$ cat src/rtl/req_encoder.sv
// -----------------------------------------------------------------------------
// req_encoder
//
// Sequential priority encoder. Multi-hot request events are collected into a
// pending register and served one binary index at a time through a
// valid/ready output stage. A served line is cleared from pending; repeated
// events on a line that is already pending coalesce into a single entry.
//
// Configuration macro:
//   REQ_ENCODER_RR_EN  defined   -> round-robin selection. The search starts
//                                   one above the last served index and wraps.
//                      undefined -> fixed priority, lowest index wins. No
//                                   pointer register exists in this build.
//
// Parameters:
//   IN_WIDTH   number of request lines (>= 2, power of 2)
//   OUT_WIDTH  width of the encoded index, $clog2(IN_WIDTH)
//
// Ports:
//   clk        clock, rising edge
//   rst_n      asynchronous active-low reset
//   en         request capture enable (0 masks req_in; pending still drains)
//   clr        synchronous clear of pending, output stage and pointer
//   req_in     request events, one event per line per cycle the bit is high
//   out_valid  out_idx holds a served request
//   out_ready  consumer accepts out_idx
//   out_idx    binary index of the served line
//   pend       registered pending vector, not yet selected
//   busy       out_valid | (|pend)
// -----------------------------------------------------------------------------
module req_encoder #(
  parameter int IN_WIDTH  = 16,
  parameter int OUT_WIDTH = $clog2(IN_WIDTH)
) (
  input  logic                 clk,
  input  logic                 rst_n,
  input  logic                 en,
  input  logic                 clr,
  input  logic [IN_WIDTH-1:0]  req_in,
  output logic                 out_valid,
  input  logic                 out_ready,
  output logic [OUT_WIDTH-1:0] out_idx,
  output logic [IN_WIDTH-1:0]  pend,
  output logic                 busy
);

  logic [IN_WIDTH-1:0]  cand;      // pending plus this cycle's accepted events
  logic                 load;      // output stage is empty or being emptied
  logic [OUT_WIDTH-1:0] sel_idx;   // winner of the selection over cand
  logic [IN_WIDTH-1:0]  sel_mask;  // one-hot of sel_idx
  logic                 cand_any;

  assign cand     = pend | (en ? req_in : '0);
  assign cand_any = |cand;
  assign load     = !out_valid || out_ready;
  assign sel_mask = IN_WIDTH'(1) << sel_idx;

`ifdef REQ_ENCODER_RR_EN
  // Index of the most recently loaded line. Resets to the top line so the
  // first search starts at index 0.
  logic [OUT_WIDTH-1:0] ptr;
  logic [OUT_WIDTH-1:0] probe;
  logic                 found;

  // Walk upward from ptr+1. IN_WIDTH is a power of 2, so truncating the sum
  // to OUT_WIDTH bits gives the modulo wrap for free.
  always_comb begin
    // NOTE: every variable assigned in a combinational block gets a default
    // first; otherwise a path that skips the assignment infers a latch.
    sel_idx = '0;
    found   = 1'b0;
    probe   = '0;
    for (int i = 0; i < IN_WIDTH; i++) begin
      probe = ptr + OUT_WIDTH'(i + 1);
      if (!found && cand[probe]) begin
        found   = 1'b1;
        sel_idx = probe;
      end
    end
  end

  always_ff @(posedge clk or negedge rst_n) begin
    if (!rst_n) begin
      ptr <= OUT_WIDTH'(IN_WIDTH - 1);
    end else if (clr) begin
      ptr <= OUT_WIDTH'(IN_WIDTH - 1);
    end else if (load && cand_any) begin
      ptr <= sel_idx;
    end
  end
`else
  logic found;

  // Fixed priority: the first set bit scanning upward from 0 wins.
  always_comb begin
    // NOTE: every variable assigned in a combinational block gets a default
    // first; otherwise a path that skips the assignment infers a latch.
    sel_idx = '0;
    found   = 1'b0;
    for (int i = 0; i < IN_WIDTH; i++) begin
      if (!found && cand[i]) begin
        found   = 1'b1;
        sel_idx = OUT_WIDTH'(i);
      end
    end
  end
`endif

  // Pending register and output stage. A line loaded this cycle is masked out
  // of the new pending value, so an event arriving on it in the same cycle is
  // consumed by the load. While stalled, everything in cand stays pending,
  // including a line that currently sits in the output stage.
  always_ff @(posedge clk or negedge rst_n) begin
    // NOTE: state registers use non-blocking assignments so every flop
    // samples the pre-edge values, independent of statement order.
    if (!rst_n) begin
      pend      <= '0;
      out_valid <= 1'b0;
      out_idx   <= '0;
    end else if (clr) begin
      pend      <= '0;
      out_valid <= 1'b0;
    end else if (load) begin
      if (cand_any) begin
        out_valid <= 1'b1;
        out_idx   <= sel_idx;
        pend      <= cand & ~sel_mask;
      end else begin
        out_valid <= 1'b0;
        pend      <= '0;
      end
    end else begin
      pend <= cand;
    end
  end

  assign busy = out_valid | (|pend);

endmodule

$ cat config.mk
export PLATFORM = ihp-sg13g2
export DESIGN_NAME = req_encoder
export DESIGN_NICKNAME = d
export VERILOG_FILES = /design/src/rtl/req_encoder.sv
export SDC_FILE = /design/constraint.sdc
export NUM_CORES = 1
export LEC_CHECK = 0
export BUFFER_PORTS_ARGS = -buffer_cell sg13g2_buf_2
export CAP_MARGIN = 25
export CORE_MARGIN = 25
export CORE_UTILIZATION = 46
export CTS_CLUSTER_SIZE = 5
export DETAILED_ROUTE_END_ITERATION = 7
export PLACE_DENSITY = 0.77
export SLEW_MARGIN = 20
export SYNTH_ARGS = -nofsm -noshare
export SYNTH_HDL_FRONTEND = slang
export SYNTH_SLANG_ARGS = --single-unit
$ cat constraint.sdc
create_clock -name clk -period 1 [get_ports clk]
set_input_delay 0.05 -clock clk [delete_from_list [all_inputs] [get_ports clk]]
set_output_delay 0.05 -clock clk [all_outputs]
set_load 0.01 [all_outputs]
# == Yosys cells after proc, flatten, opt, wreduce, memory -nomap -nowiden ==
# Index checks and enable logic that the tools add are counted.
# word_totals
out_inout_bits,22
elab_cells,82
input_bits,21
reg_bits,21
# classes
mux,37
n_bitwise,5
n_shift,1
reduce_logical,36
# ops
cell,count
$mux 16,4
$mux 4,13
$reduce_or 16->1,2
$mux 1,19
$and 16x16->16,1
$logic_not 1->1,16
$not 16->16,1
$or 16x16->16,1
$shl 1x4->16 const A,1
$logic_and 1x1->1,15
$reduce_and 3->1,1
$mux 2,1
$reduce_bool 2->1,1
$logic_or 1x1->1,1
$not 1->1,1
$or 1x1->1,1

# == Longest topological paths before layout ==
# Gate-level depths: netlist of the first run.
# logic_depth
ltp_word,54
depth_mapped,8
depth_no_buf,6

# == Worst setup path before layout of the first run ==
# Ideal clock, no wire load.
# synth_timing
path_kind,register to register
startpoint,register pend[6]
endpoint,register out_idx[0]
synth_period_minus_slack_ps,1123
t_required_ps,878
arrival_ps,1002
stages_incl_launch_ff,6
path_slack_ps,-123
setup_time_ps,122
n_path_buf,0
path_cell_list,dfrbpq_1 > nor2_1 > nand4_1 > nand2b_1 > o21ai_1 > mux2_1
# synth_via
elab_chain_cells,30
word_cells_on_any_way,41
classes_between,19 x mux; 1 x bitwise; 21 x reduce/logical
# synth_lines
item,line_no,source
start: declaration,43,"output logic [IN_WIDTH-1:0] pend,"
start signal: assignment,127,pend <= cand & ~sel_mask;
start signal: assignment,133,pend <= cand;
$or 16x16->16 (*),53,assign cand = pend | (en ? req_in : '0);
$logic_and 1x1->1,101,if (!found && cand[i]) begin
$mux 1,101,
$logic_not 1->1,101,
$logic_and 1x1->1,101,
$mux 1,101,
$logic_not 1->1,101,
$logic_and 1x1->1,101,
[... 14 more ...],-,
$logic_and 1x1->1,101,
$mux 1,101,
$logic_not 1->1,101,
$logic_and 1x1->1,101,
$mux 1,101,
$logic_not 1->1,101,
$logic_and 1x1->1,101,
$mux 4,101,
end signal: assignment,126,out_idx <= sel_idx;
end: declaration,42,"output logic [OUT_WIDTH-1:0] out_idx,"
# Mark *: on every way between the ends. The rest lies on a longest branch, timed or not.
# A chain may end at the register's enable or synchronous reset.

# == Final worst setup path of the first run ==
# layout_timing
startpoint,register pend[0]
endpoint,output busy
# layout_via
elab_chain_cells,2
# layout_lines
item,line_no,source
$reduce_or 16->1,137,assign busy = out_valid | (|pend);
$or 1x1->1,137,
end: declaration,44,output logic busy
# Every way passes these cells.

==> flow_metrics.tcl, run 1 <==
set metrics [dict create \
    status "finished with violations" \
    violations "negative setup slack" \
    finalNetCount 276 \
    syn-instance-count 138 \
    grt_pass1_wl_mm 10.00 \
    regArea_sq_um 1043 \
    drc_errors 0 \
    setup.worst_path.end_class "output pin" \
    dp_cells 241 \
    power.density_nw_per_um2 638.0 \
    dp_hpwl_mm 5.299 \
    drv_fanout 0 \
    core_region_area_sq_um 4318 \
    clock_latency_ps 200 \
    die_height_um 117.7 \
    pwr-share-comb_pct 23.0 \
    cp_slowest_cell "dfrbpq_2" \
    placed_area_sq_um 2957 \
    clock-sinks 21 \
    grt_start_max_net_pins 9 \
    synth_top_area_cell "dfrbpq_1" \
    hold_depth 2 \
    metal2Wirelength_mm 3.595 \
    slew_headroom_pct 90.53 \
    h-tree-depth 2 \
    critPathRequiredTime_ps 950 \
    hp-start "clr" \
    layout-drive-gt1-share_pct 33.20 \
    cp-start-kind "flip-flop" \
    drtAntennaViolNets 0 \
    ff2ff_setup_slack_ps -120 \
    routed-wl-metal3_mm 2.291 \
    diodes 0 \
    synth_top_area_share_pct 48.80 \
    r2r-end "pend[15]" \
    holdPathEnd "pend[0]" \
    clockPowerShare_pct 15.3 \
    switchingPower_uw 479.9 \
    place_congestion 0.5259 \
    die-area_sq_um 13850 \
    layout_setup_ws_ps -120.8 \
    ys_types 23 \
    finalWirelength_mm 6.531 \
    r2r_cells 8 \
    syn_area_per_cell_sq_um 15.28 \
    cts_tree "built" \
    fin_util_pct 73.28 \
    via_count 1528 \
    row_count 17 \
    rsz0062_at_grt "true" \
    cp_cell_sequence "nor2_2 > buf_1 > nand4_1 > nor4_2 > nand4_1 > buf_2" \
    cts-buffers-inserted 5 \
    min_period_ps 1121 \
    grt.total_usage_pct 6.614 \
    synthTopCellsByArea "dfrbpq_1 (49%), a21oi_1 (10%), o21ai_1 (6.9%)" \
    peakVddDrop_v 0.004916 \
    grt_pass1_vias 1492 \
    areaGrowthSynthToFinish_pct 50.09 \
    crit_type "reg2out" \
    wl_metal4_um 630 \
    timing_max_transition_violations_final 0 \
    final_area_sq_um 3164 \
    antenna_found_initial 0 \
    n_fill_cell 216 \
    drv_cap 0 \
    syn_area_sq_um 2108 \
    fin_crit_sh_pct 112.1 \
    chipWidth_um 117.7 \
    synth_seq_cells 21 \
    final_common_cell "buf_1" \
    grt.overflow.total 0 \
    viasPerCell 5.969 \
    ys_warn_count 1 \
    leakage_nw 92.42 \
    switching_share_pct 23.77 \
    syn_nets 159 \
    worst_path_most_repeated_cell "nand4_1" \
    drt-initial-drc-count 200 \
    ys_seq_area_share_pct 48.80 \
    reg2reg_from "pend[5]" \
    path_max_fanout 2 \
    setup_viol 12 \
    top_level_ports 43 \
    crit_arrival_ps 1070 \
    fmaxAchievable_mhz 892.2 \
    first_pass_iters 4 \
    final_cell_mix "buf_1 (63), buf_2 (55), a21oi_1 (22), o21ai_1 (16), dfrbpq_1 (13)" \
    cpPeakStageDelay_ps 200 \
    multiInputGateArea_sq_um 1076 \
    pwr-share-seq_pct 61.6 \
    tightest_slew_ps 237.3 \
    cts_root_buf "buf_2" \
    tapCellCount 0 \
    final_hold_viol_count 0 \
    start_util_pct 48.82 \
    portBuffers 42 \
    clk_path_buf_depth 2 \
    wire_per_inst_um 25.51 \
    internal-power_mw 1.539 \
    layoutNonFillerInstCount 256 \
    hold_class "in2reg" \
    fin_skew_ps 9.797 \
    clk_pin_slew_ps 70 \
]
logic make-up after synthesis:
kind of cell / count (synthesis) / synth area share, %
buffers and inverters: 11 / 4.389
muxes: 1 / 0.8606
and+or+nand+nor: 59 / 25.30
DFF: 21 / 48.80
AOI/OAI and AO/OA: 46 / 20.65
layer usage:
layer / share of wire (%) / global-route usage [%]
Metal4: 9.6 / 0.9735
Metal3: 35 / 8.173
Metal2: 55 / 18.73
Metal5: 0.20 / 0
power by group through the flow:
stage | sequential, mW | clock [mW] | combinational (mW)
3_5_place_dp | 1.26 | 0 | 0.430
3_3_place_gp | 1.26 | 0 | 0.409
6_report | 1.24 | 0.310 | 0.465
5_1_grt | 1.25 | 0.351 | 0.513
2_1_floorplan | 1.28 | 0 | 0.172
4_1_cts | 1.24 | 0.311 | 0.451
sequential cells by signal, indices dropped and copies added (netlist names):
register / flops
out_idx: 4
pend: 16
out_valid: 1
repair_timing:
item	in CTS	in global routing
gates cloned	0	0
setup endpoints to repair	12	16
setup buffers	7	1
pin swaps	15	9
hold buffers	0	0
resized for setup	14	11
synth_stat cells:
cell type	instances
nand3_1	1
nor2b_1	3
a21oi_1	24
inv_1	6
nor3_1	12
and2_1	5
dfrbpq_1	21
mux2_1	1
nand2b_1	5
a22oi_1	3
o21ai_1	16
nor4_1	3
nand2_1	7
a21o_1	2
nor4_2	1
buf_8	1
and4_1	1
nand4_1	5
a221oi_1	1
buf_1	3
buf_4	1
or2_1	4
nor2_1	12
layout make-up:
class                   count  share of cell area, %
multi-input cells         106                  34.00
flip-flops and latches     21                  32.97
repair buffers            115                  29.99
clock buffers               5                  1.433
inverters                   6                  1.089
clock inverters             3                 0.5161
per-stage QoR:
stage | setup TNS, ps | power, mW | worst slack [ps] | hold WS [ps]
final | -938.9 | 2.019 | -120.8 | 36.51
after global routing | -2079 | 2.110 | -218.3 | 24.98
after CTS | -1020 | 2.002 | -163.7 | 24.41
after detailed placement | -1388 | 1.687 | -173.5 | 250.1
after global placement | -600.6 | 1.665 | -105.9 | 249.3
after floorplan | -93.02 | 1.450 | -81.31 | 147.0
worst max-delay path by stage:
stage / startpoint / end / slack [ps] / cells after the start
6_report: pend[0] / busy / -120 / 6
5_1_grt: pend[5] / pend[15] / -220 / 8
4_1_cts: pend[3] / busy / -160 / 6
3_5_place_dp: en / pend[15] / -170 / 9
3_3_place_gp: en / pend[11] / -110 / 8
2_1_floorplan: pend[5] / out_idx[0] / -80 / 5
worst max-delay path: cells and delay by family, from the launching register on:
kind / cells / cell delay, ps
buf+inv: 2 / 200
flops: 1 / 200
simple gates: 4 / 470
(Power assumes the default switching activity.)
==> inputs of run 2 (changes only) <==
--- a/config.mk
+++ b/config.mk
@@ -9,9 +9,11 @@
 export CAP_MARGIN = 25
 export CORE_MARGIN = 25
 export CORE_UTILIZATION = 46
+export CTS_CLUSTER_DIAMETER = 80
 export CTS_CLUSTER_SIZE = 5
 export DETAILED_ROUTE_END_ITERATION = 7
 export PLACE_DENSITY = 0.77
+export SKIP_LAST_GASP = 1
 export SLEW_MARGIN = 20
 export SYNTH_ARGS = -nofsm -noshare
 export SYNTH_HDL_FRONTEND = slang
==> run 2 against run 1 <==
Against the previous run: the run still ends with negative setup slack unresolved; routed wire length fell by 0.41%; sequential share of layout area rose by 0.057 points; sequential power barely moved; worst setup slack got worse by 7.3 ps; cell area fell by 0.17%; first-iteration DRC count fell by 14%; via count fell by 0.46%.
==> flow_metrics.tcl, run 2 (synthesized netlist as in run 1, its figures left out) <==
set metrics [dict create \
    status "finished with violations" \
    violations "negative setup slack" \
    setup_viol 12 \
    layoutNonFillerInstCount 256 \
    grt_pass1_vias 1492 \
    crit_type "reg2reg" \
    peakVddDrop_v 0.004890 \
    cp_top_family "simple AND/OR/NAND/NOR gates" \
    clock-sinks 21 \
    diodes 0 \
    grt_pass1_wl_mm 10.00 \
    portBuffers 42 \
    cts_hold_buf 0 \
    hold_class "in2reg" \
    layout-drive-gt1-share_pct 32.81 \
    clock_latency_ps 210 \
    chipWidth_um 117.7 \
    grt_start_max_net_pins 9 \
    tapCellCount 0 \
    place_congestion 0.5259 \
    cp_cell_sequence "nor2_2 > nand4_1 > buf_2 > nor4_2 > buf_2 > nand2_2 > nor2_2 > a21oi_1" \
    gr-usage-metal3_pct 8.173 \
    drv_fanout 0 \
    clk_pin_slew_ps 80 \
    largest_register_ffs 16 \
    via_count 1521 \
    drc_errors 0 \
    whs_ps 33.49 \
    min_period_ps 1128 \
    slew_headroom_pct 90.38 \
    final_cell_mix "buf_1 (63), buf_2 (55), a21oi_1 (23), o21ai_1 (16), dfrbpq_1 (13)" \
    setup.worst_path.end_class "flip-flop" \
    clk_path_buf_depth 2 \
    routed-wl-metal3_mm 2.271 \
    areaGrowthSynthToFinish_pct 49.83 \
    die-area_sq_um 13850 \
    path_max_fanout 4 \
    grt.overflow.total 0 \
    fmaxAchievable_mhz 886.4 \
    cts-buffers-inserted 5 \
    top_level_ports 43 \
    power.density_nw_per_um2 638.2 \
    timing_max_transition_violations_final 0 \
    reg_top3 "pend: 16 flops, out_idx: 4 flops, out_valid: 1 flops" \
    cp_num_buf_inv 2 \
    wl_metal4_um 621 \
    tightest_slew_ps 241.3 \
    fin_crit_sh_pct 112.8 \
    cts_root_buf "buf_2" \
    busiest_layer "Metal2" \
    cpPeakStageDelay_ps 210 \
    finalNetCount 276 \
    start_util_pct 48.82 \
    viasPerCell 5.941 \
    crit_arrival_ps 1210 \
    cp_slowest_cell "dfrbpq_2" \
    metal2Wirelength_mm 3.611 \
    n_fill_cell 215 \
    h-tree-depth 2 \
    layout_setup_ws_ps -128.1 \
    core_region_area_sq_um 4318 \
    final_hold_viol_count 0 \
    use_metal4_pct 0.9735 \
    first_pass_iters 4 \
    drt-initial-drc-count 171 \
    multiInputGateArea_sq_um 1071 \
    antenna_found_initial 0 \
    regArea_sq_um 1043 \
    cts_tree "built" \
    fin_skew_ps 10.40 \
    wire_per_inst_um 25.41 \
    row_count 17 \
    drtAntennaViolNets 0 \
    dp_hpwl_mm 5.299 \
    rsz0062_at_grt "true" \
    dp_slack_ps -173.5 \
    final_common_cell "buf_1" \
    critPathRequiredTime_ps 1090 \
    metal2_usage_pct 18.73 \
    finalWirelength_mm 6.504 \
    die_height_um 117.7 \
    drv_cap 0 \
    totalPowerFinal_mw 2.016 \
    largest_register "pend" \
    leakage_nw 93.09 \
    grt.total_usage_pct 6.614 \
    dp_cells 241 \
    cp-start-kind "flip-flop" \
]
-- run 2: layout make-up --
class | count | area share [%]
multi-input cells | 106 | 33.89
flip-flops and latches | 21 | 33.03
repair buffers | 115 | 30.04
clock buffers | 5 | 1.436
inverters | 6 | 1.091
clock inverters | 3 | 0.5169
-- run 2: power by group --
part	switching, mW	internal [mW]
Sequential	0.0248	1.22
Combinational	0.251	0.211
Clock	0.202	0.109
-- run 2: path summary, 6_finish.rpt --
check                           start         end  slack [ps]  cells after the start
setup / recovery              pend[5]    pend[15]        -130                      8
hold / removal                    clr     pend[0]          30                      2
setup reg to reg              pend[5]    pend[15]        -130                      8
hold reg to reg            out_idx[3]  out_idx[3]         290                      2
max in group asynchronous       rst_n   out_valid         600                      2
min in group asynchronous       rst_n     pend[8]          80                      1
-- run 2: repair_timing --
item | CTS | global route
gates resized for setup | 14 | 10
setup buffers | 7 | 1
endpoints found under the setup margin | 12 | 16
pin swaps | 15 | 9
-- run 2: through the flow --
step	utilization, %	instance area [sq um]	TNS (ps)
after floorplan	-	2130	-93.02
after global placement	68.49	2957	-600.6
after global routing	73.15	3159	-2078
after CTS	72.23	3119	-1020
final	73.15	3159	-1017
after detailed placement	68.49	2957	-1388
-- run 2: layer usage --
layer,up-vias,share of wire (%)
Metal1,750,-
Metal2,682,56
Metal3,89,35
Metal4,0,9.5
Metal5,-,0
